==> src/rtl/crc5_query_ctrl.sv <==
// Query frame receive controller: steers decoded bits into an external CRC-5
// checker, captures the command code and Query parameters, and reports the result.
module crc5_query_ctrl #(
    parameter int                 CMD_LEN    = 4,
    parameter int                 QUERY_LEN  = 22,
    parameter logic [CMD_LEN-1:0] QUERY_CODE = 4'b1000
) (
    input  logic               clk_crc5,
    input  logic               rst_for_new_package,
    input  logic               frame_start,
    input  logic               frame_abort,
    input  logic               data,
    input  logic               data_valid,
    input  logic               crc5_check_pass,
    output logic               crc5_rst_n,
    output logic               crc5_data,
    output logic               crc5_sync,
    output logic               crc5_package_complete,
    output logic               busy,
    output logic               query_ok,
    output logic               query_crc_err,
    output logic               not_query,
    output logic [CMD_LEN-1:0] cmd_code,
    output logic [12:0]        query_param,
    output logic [2:0]         state_dbg
);

    localparam int CW = $clog2(QUERY_LEN);

    typedef enum logic [2:0] {
        IDLE   = 3'd0,
        HEADER = 3'd1,
        BODY   = 3'd2,
        WAIT   = 3'd3,
        SAMPLE = 3'd4
    } state_e;

    state_e             state_q, state_d;
    logic [CW-1:0]      cnt_q, cnt_d;
    logic [CMD_LEN-1:0] cmd_q, cmd_d;
    logic [12:0]        shadow_q, shadow_d;
    logic [12:0]        param_q, param_d;
    logic               sync_q, sync_d;
    logic               cdata_q, cdata_d;
    logic               rst_n_q, rst_n_d;
    logic               ok_q, ok_d;
    logic               err_q, err_d;
    logic               nq_q, nq_d;
    logic               accept;

    always_comb begin
        state_d  = state_q;
        cnt_d    = cnt_q;
        cmd_d    = cmd_q;
        shadow_d = shadow_q;
        param_d  = param_q;
        sync_d   = 1'b0;
        cdata_d  = cdata_q;
        rst_n_d  = 1'b1;
        ok_d     = 1'b0;
        err_d    = 1'b0;
        nq_d     = 1'b0;
        accept   = data_valid && (state_q == HEADER || state_q == BODY);

        // A new delimiter wins over everything else in the same cycle.
        if (frame_start) begin
            state_d = HEADER;
            cnt_d   = '0;
            rst_n_d = 1'b0;
        end else if (frame_abort) begin
            state_d = IDLE;
        end else begin
            if (accept) begin
                sync_d  = 1'b1;
                cdata_d = data;
                if (cnt_q != {CW{1'b1}}) cnt_d = cnt_q + 1'b1;
            end
            case (state_q)
                HEADER: begin
                    if (data_valid) begin
                        cmd_d = {cmd_q[CMD_LEN-2:0], data};
                        if (cnt_q == CW'(CMD_LEN - 1)) begin
                            if (cmd_d == QUERY_CODE) begin
                                state_d = BODY;
                            end else begin
                                state_d = IDLE;
                                nq_d    = 1'b1;
                            end
                        end
                    end
                end
                BODY: begin
                    if (data_valid) begin
                        if (cnt_q <= CW'(QUERY_LEN - 6)) shadow_d = {shadow_q[11:0], data};
                        if (cnt_q == CW'(QUERY_LEN - 1)) state_d = WAIT;
                    end
                end
                // One cycle for the checker to absorb the final bit.
                WAIT: state_d = SAMPLE;
                SAMPLE: begin
                    state_d = IDLE;
                    if (crc5_check_pass) begin
                        ok_d    = 1'b1;
                        param_d = shadow_q;
                    end else begin
                        err_d = 1'b1;
                    end
                end
                default: state_d = IDLE;
            endcase
        end
    end

    always_ff @(posedge clk_crc5) begin
        if (rst_for_new_package) begin
            state_q  <= IDLE;
            cnt_q    <= '0;
            cmd_q    <= '0;
            shadow_q <= '0;
            param_q  <= '0;
            sync_q   <= 1'b0;
            cdata_q  <= 1'b0;
            rst_n_q  <= 1'b0;
            ok_q     <= 1'b0;
            err_q    <= 1'b0;
            nq_q     <= 1'b0;
        end else begin
            state_q  <= state_d;
            cnt_q    <= cnt_d;
            cmd_q    <= cmd_d;
            shadow_q <= shadow_d;
            param_q  <= param_d;
            sync_q   <= sync_d;
            cdata_q  <= cdata_d;
            rst_n_q  <= rst_n_d;
            ok_q     <= ok_d;
            err_q    <= err_d;
            nq_q     <= nq_d;
        end
    end

    assign crc5_rst_n            = rst_n_q;
    assign crc5_data             = cdata_q;
    assign crc5_sync             = sync_q;
    assign crc5_package_complete = (state_q == IDLE) || (state_q == WAIT) || (state_q == SAMPLE);
    assign busy                  = (state_q != IDLE);
    assign query_ok              = ok_q;
    assign query_crc_err         = err_q;
    assign not_query             = nq_q;
    assign cmd_code              = cmd_q;
    assign query_param           = param_q;
    assign state_dbg             = state_q;

endmodule

==> config.mk <==
export PLATFORM = asap7
export DESIGN_NAME = crc5_query_ctrl
export DESIGN_NICKNAME = d
export VERILOG_FILES = /design/src/rtl/crc5_query_ctrl.sv
export SDC_FILE = /design/constraint.sdc
export NUM_CORES = 1
export LEC_CHECK = 0
export BUFFER_PORTS_ARGS = -buffer_cell BUFx3_ASAP7_75t_R
export CAP_MARGIN = 30
export CORE_ASPECT_RATIO = 0.5
export CORE_MARGIN = 2
export CORE_UTILIZATION = 59
export CORNER = BC
export CTS_BUF_LIST = BUFx8_ASAP7_75t_R
export CTS_CLUSTER_DIAMETER = 30
export DETAILED_ROUTE_END_ITERATION = 10
export PLACE_DENSITY_LB_ADDON = 0.12
export SLEW_MARGIN = 40
export SYNTH_ARGS = -nofsm -noshare
export SYNTH_HDL_FRONTEND = slang
export SYNTH_SLANG_ARGS = --single-unit
==> constraint.sdc <==
# times in ps, capacitances in fF
create_clock -name clk_crc5 -period 380 [get_ports clk_crc5]
set_input_delay 0 -clock clk_crc5 [delete_from_list [all_inputs] [get_ports clk_crc5]]
set_output_delay 0 -clock clk_crc5 [all_outputs]
set_load 2 [all_outputs]
* After elaboration in Yosys (flattened, before gate mapping)
Cells that the tools add are included.
** Word-level totals
- Register bits :: 44
- Input port bits :: 7
- Output and inout port bits :: 28
- Logic and storage cells :: 66
** Cells by class
- Add/sub/neg operators :: 1
- Order comparisons :: 1
- Equal/unequal tests :: 16
- Multiplexer cells :: 13
- Bitwise operators :: 6
- Reductions and logical operators :: 17
** Operators with widths (number)
- AND reduction 4 bit :: 4
- 2-to-1 mux 3 bit :: 4
- one-hot mux 3 bit (3 select lines) :: 1
- inequality test 4 x 3 -> 1 bit, second input constant :: 2
- inequality test 4 bit, second input constant :: 2
- 2-to-1 mux 1 bit :: 7
- == test 3 x 2 -> 1 bit, second input constant :: 2
- inverter 1 bit :: 6
- AND reduction 3 bit :: 2
- OR reduction 6 bit :: 1
- adder 5 x 1 -> 5 bit, second input constant :: 1
- == test 5 x 2 -> 1 bit, second input constant :: 1
- == test 5 bit, second input constant :: 1
- less-or-equal comparator 5 bit, second input constant :: 1
- inequality test 5 bit, second input constant :: 1
- AND reduction 5 bit :: 1
- == test 4 bit, second input constant :: 1
- inequality test 2 x 1 -> 1 bit, second input constant :: 2
- inequality test 2 bit, second input constant :: 2
- OR reduction 4 bit :: 1
- == test 3 x 1 -> 1 bit, second input constant :: 1
- == test 3 bit, second input constant :: 1
- logical NOT 3 bit :: 1
- logical OR 1 bit :: 3
- 5 further kinds :: 5

* Logic depth before layout (Yosys ltp)
Gate-level depths: netlist of run 1.
- Depth in word-level cells :: 7
- Depth in mapped cells :: 7
- Depth with buffers taken out :: 4

* Worst setup path after synthesis of run 1
Ideal clock, no wire load.
- Kind :: reg-to-reg
- Start point :: reg state_q[0], in the netlist state_dbg[0]
- End point :: reg param_q[10], in the netlist query_param[10]
- Library setup time :: 15.2 ps
- Arrival :: 153.2 ps
- Data required time :: 364.8 ps
- Setup slack :: 211.6 ps
- Stages on the path, launching flop included :: 8
- Buffers on the path :: 3
- Period minus slack after synthesis :: 168.4 ps
- Cell sequence :: DFFHQNx1 -> BUFx6f -> NAND2x1 -> OR4x1 -> BUFx6f -> BUFx6f -> NAND2x1 -> OA211x2
** On the way
- Word-level cells in the longest chain between the ends :: 2
** Ends and longest elaborated chain
- start, declared :: RTL line 38 : state_e state_q, state_d;
- start signal, assigned :: RTL line 128 : state_q <= state_d;
- == test 3 bit :: RTL line 78 : case (state_q)
- AND reduction 4 bit (no source line)
- end signal, assigned :: RTL line 132 : param_q <= param_d;
- end, declared :: RTL line 42 : logic [12:0] param_q, param_d;
Every way passes these cells.
A chain may end at the register's enable or synchronous reset.

* Worst setup path after layout of run 1
- Start point :: reg state_q[0], in the netlist state_dbg[0]
- End point :: reg param_q[7], in the netlist query_param[7]
Same word-level chain as after synthesis.

==> key figures, run 1 <==
Detailed routing
  • DR iter-0 viols: between 90 and 100
  • Detailed Route WL: around 500 um
  • Routed Antenna Nets: 0
  • DR WL/cell: 1.669 um
  • DR pass1 iterations: 2
  • Vias/cell: 6.649
  • # DRC: 0
  • Via count: between 1500 and 2000

Timing
  • Worst-margin pin slew: between 150 and 200 ps
  • Slew Limit Headroom: 0.4694
  • Setup TNS: 0 ps
  • Fin Hold WS: around 2.3 ps
  • Final min period: between 200 and 250 ps
  • Fin crit share: 0.6100
  • Clock skew: between 2 and 2.5 ps
  • Final Hold Vio Count: 0
  • RSZ-0062 raised after global routing: false
  • Setup-failing EPs final: 0
  • F_max: 4.314 GHz
  • Slew Viols, Final: 0

Flow run
  • Max cap viols: 0

Global route
  • Vias in the first global route: roughly 1900
  • First-pass GRT wire length: approximately 850 um
  • Largest net degree at the start of global routing: 33
  • GRT Total Usage: 0.05159
  • Congestion Overflow GR: 0

Power
  • Leak: ~23 nW
  • Max VDD drop: 4.085 mV
  • Pwr per Cell Area: ~10000 nW/um^2

Setup path
  • Crit Path Category: reg -> reg
  • Reg2Reg Depth: 4
  • Largest stage delay, worst path: 88 ps
  • Crit-path cells: NAND2x1, OR4x1, NAND2x1, OA211x2
  • Critical Path AT: approximately 260 ps
  • CP endpoint kind: register
  • Slowest-stage cell, CP: OR4x1
  • Setup crit start kind: register
  • CP dominant cell by count: NAND2x1
  • Peak fanout along the critical path: 27
  • Worst Path Required: roughly 410 ps

Clock tree
  • Post-cts sizing count: 0
  • Post-CTS setup buffer count: 0
  • CTS buffer count: 5
  • H-tree levels: 2
  • CTS clk-pin slew, worst paths: between 10 and 15 ps
  • Worst-skew pair later-pin latency: roughly 37 ps
  • Clock buffer depth: 2
  • CTS tree: built
  • Clk sinks: 44
  • CTS Hold Bufs: 12
  • CTS Root Cell: BUFx8

Floorplan
  • DIE HEIGHT: about 9 um
  • DIE WIDTH: 13.90 um
  • Core area: between 40 and 50 sq um
  • Die Footprint: around 120 sq um
  • Row count: 17
  • I/O pin cnt: 35
  • Initial Utilization: 0.6409

Cells and area
  • Layout Area Growth over Synthesis: 15.03%
  • Final Cell Area: roughly 33 sq um
  • Filler cells: approximately 230
  • Final net count: 271
  • Final antenna diode count: 0
  • Share of layout cells above drive strength 1: 0.3849

Worst hold path
  • Worst hold path class: in -> reg
  • WHS Path Cells: 5

Placed design
  • DP Wirelength: ~350 um
  • # port buffers: 34
  • Placed inst area: a little over 30 sq um
  • GP Congestion: 0.5258

Synthesis
  • Syn Inst Count: between 200 and 250
  • Ys flop type: DFFHQNx1
  • Seq/Total Area, Yosys: 0.4438
  • Post-synth cell types: 28
  • Post-Synthesis Net Count: 235
  • Yosys warns: 1
  • Register bit total from synthesis: 44
  • Async S/R FF share, synth: 0
  • Post-Syn Area per Cell: between 0.1 and 0.15 sq um
  • Syn Std Cell Area: 28.91 sq um

Status
  • Status: complete, no violations
cells in the mapped netlist, types with 2 or more instances:
| cell type | n | area share |
|---|---|---|
| AND2x2 | 2 | 0.0061 |
| AND3x1 | 3 | 0.0091 |
| AND4x1 | 3 | 0.011 |
| AND5x1 | 3 | 0.012 |
| AO21x1 | 15 | 0.045 |
| AOI21x1 | 4 | 0.016 |
| BUFx2 | 6 | 0.015 |
| BUFx3 | 5 | 0.015 |
| BUFx6f | 5 | 0.025 |
| DFFHQNx1 | 44 | 0.44 |
| INVx1 | 48 | 0.073 |
| INVx2 | 2 | 0.0040 |
| NAND2x1 | 21 | 0.064 |
| NOR2x1 | 7 | 0.021 |
| OA211x2 | 34 | 0.14 |
| OR2x2 | 4 | 0.012 |
| OR3x1 | 6 | 0.018 |
| OR4x1 | 5 | 0.018 |
| OR5x1 | 2 | 0.0081 |
cells by family (layout without fill, tap and decap cells):
logic type | after synthesis | after routing | share of synthesized area
and+or+nand+nor | 61 | 61 | 0.2078
DFF | 44 | 44 | 0.4438
AOI/OAI and AO/OA | 55 | 55 | 0.2063
buffers and inverters | 67 | 104 | 0.1362
xor gates and xnor gates | 1 | 1 | 0.006051
sequential cells by signal (all words and copies together) (netlist names), 3 cells and up:
signal       count
cmd_code         4
cnt_q            5
query_param     13
shadow_q        13
state_dbg        3
layout make-up:
class / count / area [sq um] / area share
well taps: 34 / 0.9914 / 0.02981
clock inverters: 2 / 0.1750 / 0.005261
clock buffers: 6 / 1.050 / 0.03157
multi-input cells: 117 / 12.15 / 0.3652
inverters: 50 / 2.216 / 0.06664
flip-flops and latches: 44 / 12.83 / 0.3858
repair buffers: 46 / 3.849 / 0.1157
power breakdown:
part	switching (mW)	internal, mW	leakage [nW]
sequential	0.00149	0.176	7.25
combinational	0.00948	0.00902	14.9
clock	0.0629	0.0750	1.04
total	0.0738	0.260	23.1
critical path, delay by kind of cell (launching register included):
family	cells	cell delay [ps]
compound gates	1	23
flops	1	64
simple gates	3	128
worst paths after layout:
path	start	slack (ps)	to
min reg2reg	cnt_q[4]	50	cnt_q[4]
min	frame_start	2	state_dbg[0]
max	state_dbg[0]	148	query_param[7]
max reg2reg	state_dbg[0]	148	query_param[7]
per-stage QoR:
| stage | util | total power, mW | worst slack [ps] | instances |
|---|---|---|---|---|
| final | 0.7372 | 0.3336 | 148.2 | 299 |
| after global routing | 0.7372 | 0.3402 | 142.0 | 299 |
| after floorplan | - | 0.1939 | 211.6 | 228 |
| after detailed placement | 0.6907 | 0.1989 | 150.5 | 279 |
| after CTS | 0.7372 | 0.3343 | 152.0 | 299 |
| after global placement | 0.6907 | 0.1988 | 154.0 | 279 |
layer usage:
metal | wire (um) | global-route usage | up-vias
M7 | 0 | 0 | -
M6 | 0 | 0 | 0
M5 | 14 | 0.01256 | 0
M4 | 44 | 0.02394 | 29
M3 | 239 | 0.1019 | 108
M2 | 200 | 0.1121 | 1031
M1 | - | - | 820
layout by cell type (no fill, tap or decap):
cell      count
OAI21x1       1
INVx1        48
AND2x4        1
NAND2x2       1
BUFx8         6
AND5x2        1
AND2x2        2
INVx3         1
OR4x1         5
AND3x1        3
NOR2x1        7
XNOR2x1       1
AO21x1       15
NAND2x1      21
OR3x1         6
INVx2         2
OR5x1         2
AND4x2        1
BUFx2        12
AO21x2        1
AND5x1        3
INVx5         1
AOI21x1       4
OA211x2      34
AND4x1        3
NOR2x2        1
DFFHQNx1     44
BUFx3        34
OR2x2         4
Note: power is estimated with default switching activity, not from simulation.
==> run 2, diff against run 1 <==
--- a/config.mk
+++ b/config.mk
@@ -9,7 +9,7 @@
 export CAP_MARGIN = 30
 export CORE_ASPECT_RATIO = 0.5
 export CORE_MARGIN = 2
-export CORE_UTILIZATION = 59
+export CORE_UTILIZATION = 58
 export CORNER = BC
 export CTS_BUF_LIST = BUFx8_ASAP7_75t_R
 export CTS_CLUSTER_DIAMETER = 30
==> constraint.sdc (replaced) <==
# times in ps, capacitances in fF
create_clock -name clk_crc5 -period 230 [get_ports clk_crc5]
set_input_delay 0 -clock clk_crc5 [delete_from_list [all_inputs] [get_ports clk_crc5]]
set_output_delay 0 -clock clk_crc5 [all_outputs]
set_load 2 [all_outputs]
==> run 2 against run 1 <==
Setup slack worse by 110 ps. Largest cell class unchanged. Combinational power is 64% higher. Wire length is 2.8% lower. Critical path type unchanged. Largest power group unchanged.
==> key figures, run 2 (same netlist as run 1, synthesis figures left out) <==
Detailed routing
  • Via count: 1992 (was 1988)
  • Routed Antenna Nets: 0 (unchanged)
  • # DRC: 0 (unchanged)
  • DR WL/cell: 1.611 um (was 1.669 um)
  • DR pass1 iterations: 2 (unchanged)
  • DR iter-0 viols: 100 (was 96)
  • Vias/cell: 6.618 (was 6.649)
  • Detailed Route WL: 485 um (was 499 um)

Placed design
  • # port buffers: 34 (unchanged)
  • DP Wirelength: 357.7 um (was 351.5 um)
  • Placed inst area: 31.33 sq um (was 31.16 sq um)
  • GP Congestion: 0.5103 (was 0.5258)
  • Placed Instances: 281 (was 279)

Power
  • Pwr per Cell Area: 16440 nW/um^2 (was 10030 nW/um^2)
  • Leak: 23.46 nW (was 23.14 nW)
  • Max VDD drop: 5.731 mV (was 4.085 mV)

Timing
  • Worst-margin pin slew: 123.0 ps (was 169.8 ps)
  • Slew Limit Headroom: 0.6156 (was 0.4694)
  • Clock skew: 2.227 ps (was 2.224 ps)
  • RSZ-0062 raised after global routing: false (unchanged)
  • Final min period: 189.8 ps (was 231.8 ps)
  • Fin crit share: 0.8253 (was 0.6100)
  • Setup-failing EPs final: 0 (unchanged)
  • Final Hold Vio Count: 0 (unchanged)
  • F_max: 5.268 GHz (was 4.314 GHz)
  • Slew Viols, Final: 0 (unchanged)
  • Setup TNS: 0 ps (unchanged)

Global route
  • GRT Total Usage: 0.04997 (was 0.05159)
  • First-pass GRT wire length: 842 um (was 847 um)
  • Largest net degree at the start of global routing: 33 (unchanged)
  • Vias in the first global route: 1893 (was 1867)
  • Congestion Overflow GR: 0 (unchanged)

Cells and area
  • Share of layout cells above drive strength 1: 0.3895 (was 0.3849)
  • Layout Cells excl Fill: 301 (was 299)
  • Final net count: 273 (was 271)
  • Layout Area Growth over Synthesis: 15.63% (was 15.03%)
  • Final Cell Area: 33.43 sq um (was 33.26 sq um)
  • Finished Core Util: 0.7371 (was 0.7372)
  • Most common cell after layout, fill and taps aside: INVx1 (unchanged)
  • Final antenna diode count: 0 (unchanged)
  • Commonest non-fill, non-tap cells in the layout: INVx1 (48), DFFHQNx1 (44), BUFx3 (36) (was INVx1 (48), DFFHQNx1 (44), OA211x2 (34), BUFx3 (34), NAND2x1 (21))

Setup path
  • Worst Path Required: 260 ps (was 409 ps)
  • Reg-to-Reg End: query_param[8] (was query_param[7])
  • Crit Path Category: reg -> reg (unchanged)
  • Critical Path AT: 219 ps (was 261 ps)
  • Reg2Reg Launch Point: state_dbg[0] (unchanged)
  • CP endpoint kind: register (unchanged)
  • Setup crit start kind: register (unchanged)
  • Peak fanout along the critical path: 27 (unchanged)
  • Reg2Reg Depth: 5 (was 4)
  • R2r setup slk: 40 ps (was 148 ps)

Clock tree
  • CTS Hold Bufs: 12 (unchanged)
  • Clk sinks: 44 (unchanged)
  • CTS tree: built (unchanged)
  • CTS clk-pin slew, worst paths: 13 ps (was 14 ps)
  • Post-CTS setup buffer count: 0 (unchanged)
  • CTS Root Cell: BUFx8 (unchanged)
  • Worst-skew pair later-pin latency: 37 ps (about the same)
  • H-tree levels: 2 (unchanged)
  • Clock buffer depth: 2 (unchanged)
  • Post-cts sizing count: 0 (unchanged)
  • CTS buffer count: 5 (unchanged)

Worst hold path
  • WHS Path Cells: 5 (unchanged)
  • Hold path endpoint: state_dbg[0] (unchanged)
  • Hold Startpoint: frame_start (unchanged)
  • Worst hold path class: in -> reg (unchanged)

Floorplan
  • Die Footprint: 125.7 sq um (was 124.4 sq um)
  • Core area: 45.36 sq um (was 45.11 sq um)
  • DIE WIDTH: 13.98 um (was 13.90 um)
  • DIE HEIGHT: 8.992 um (was 8.950 um)
  • Row count: 17 (unchanged)
  • I/O pin cnt: 35 (unchanged)
  • Initial Utilization: 0.6374 (was 0.6409)

Flow run
  • Max cap viols: 0 (unchanged)

Status
  • Status: complete, no violations (unchanged)
[run 2: worst max-delay path, cell delays in order (launching register included)]
cell and delay (ps):
DFFHQNx1 63, NAND2x1 16, OR4x1 29, BUFx3 31, NAND2x1 15, OA211x2 21
[run 2: layout make-up]
type                    instances  area (sq um)
clock inverters                 2        0.1750
flip-flops and latches         44         12.83
well taps                      34        0.9914
repair buffers                 48         4.024
multi-input cells             117         12.15
inverters                      50         2.216
clock buffers                   6         1.050
fillers                       230         11.93
[run 2: stage by stage]
stage	total power, mW	setup slack (ps)	hold WS (ps)
after global placement	0.3283	41.42	11.45
after CTS	0.5529	43.72	1.864
after global routing	0.5617	33.68	4.099
after detailed placement	0.3285	39.96	11.27
after floorplan	0.3203	61.64	1.601
final	0.5496	40.18	3.325
[run 2: power breakdown]
group          switching, mW  leakage [nW]  total (mW)  internal (mW)
sequential           0.00244          7.25       0.293          0.290
combinational         0.0154          15.2      0.0303         0.0149
clock                  0.103          1.04       0.226          0.124
[run 2: worst max path at each step]
stage                 start         endpoint  slack, ps  cells past startpoint
2_1_floorplan  state_dbg[0]  query_param[10]         62                      7
3_3_place_gp   state_dbg[0]      shadow_q[2]         41                      4
3_5_place_dp   state_dbg[0]      shadow_q[1]         40                      4
4_1_cts        state_dbg[0]   query_param[5]         44                      5
5_1_grt        state_dbg[0]   query_param[5]         34                      5
6_report       state_dbg[0]   query_param[8]         40                      5
[run 2: routing by layer]
layer / vias up / global-route usage / wire, um
M7: - / 0 / 0
M6: 0 / 0 / 0
M5: 0 / 0.008781 / 12
M4: 28 / 0.02299 / 45
M3: 112 / 0.1037 / 231
M2: 1028 / 0.1060 / 195
M1: 824 / - / -
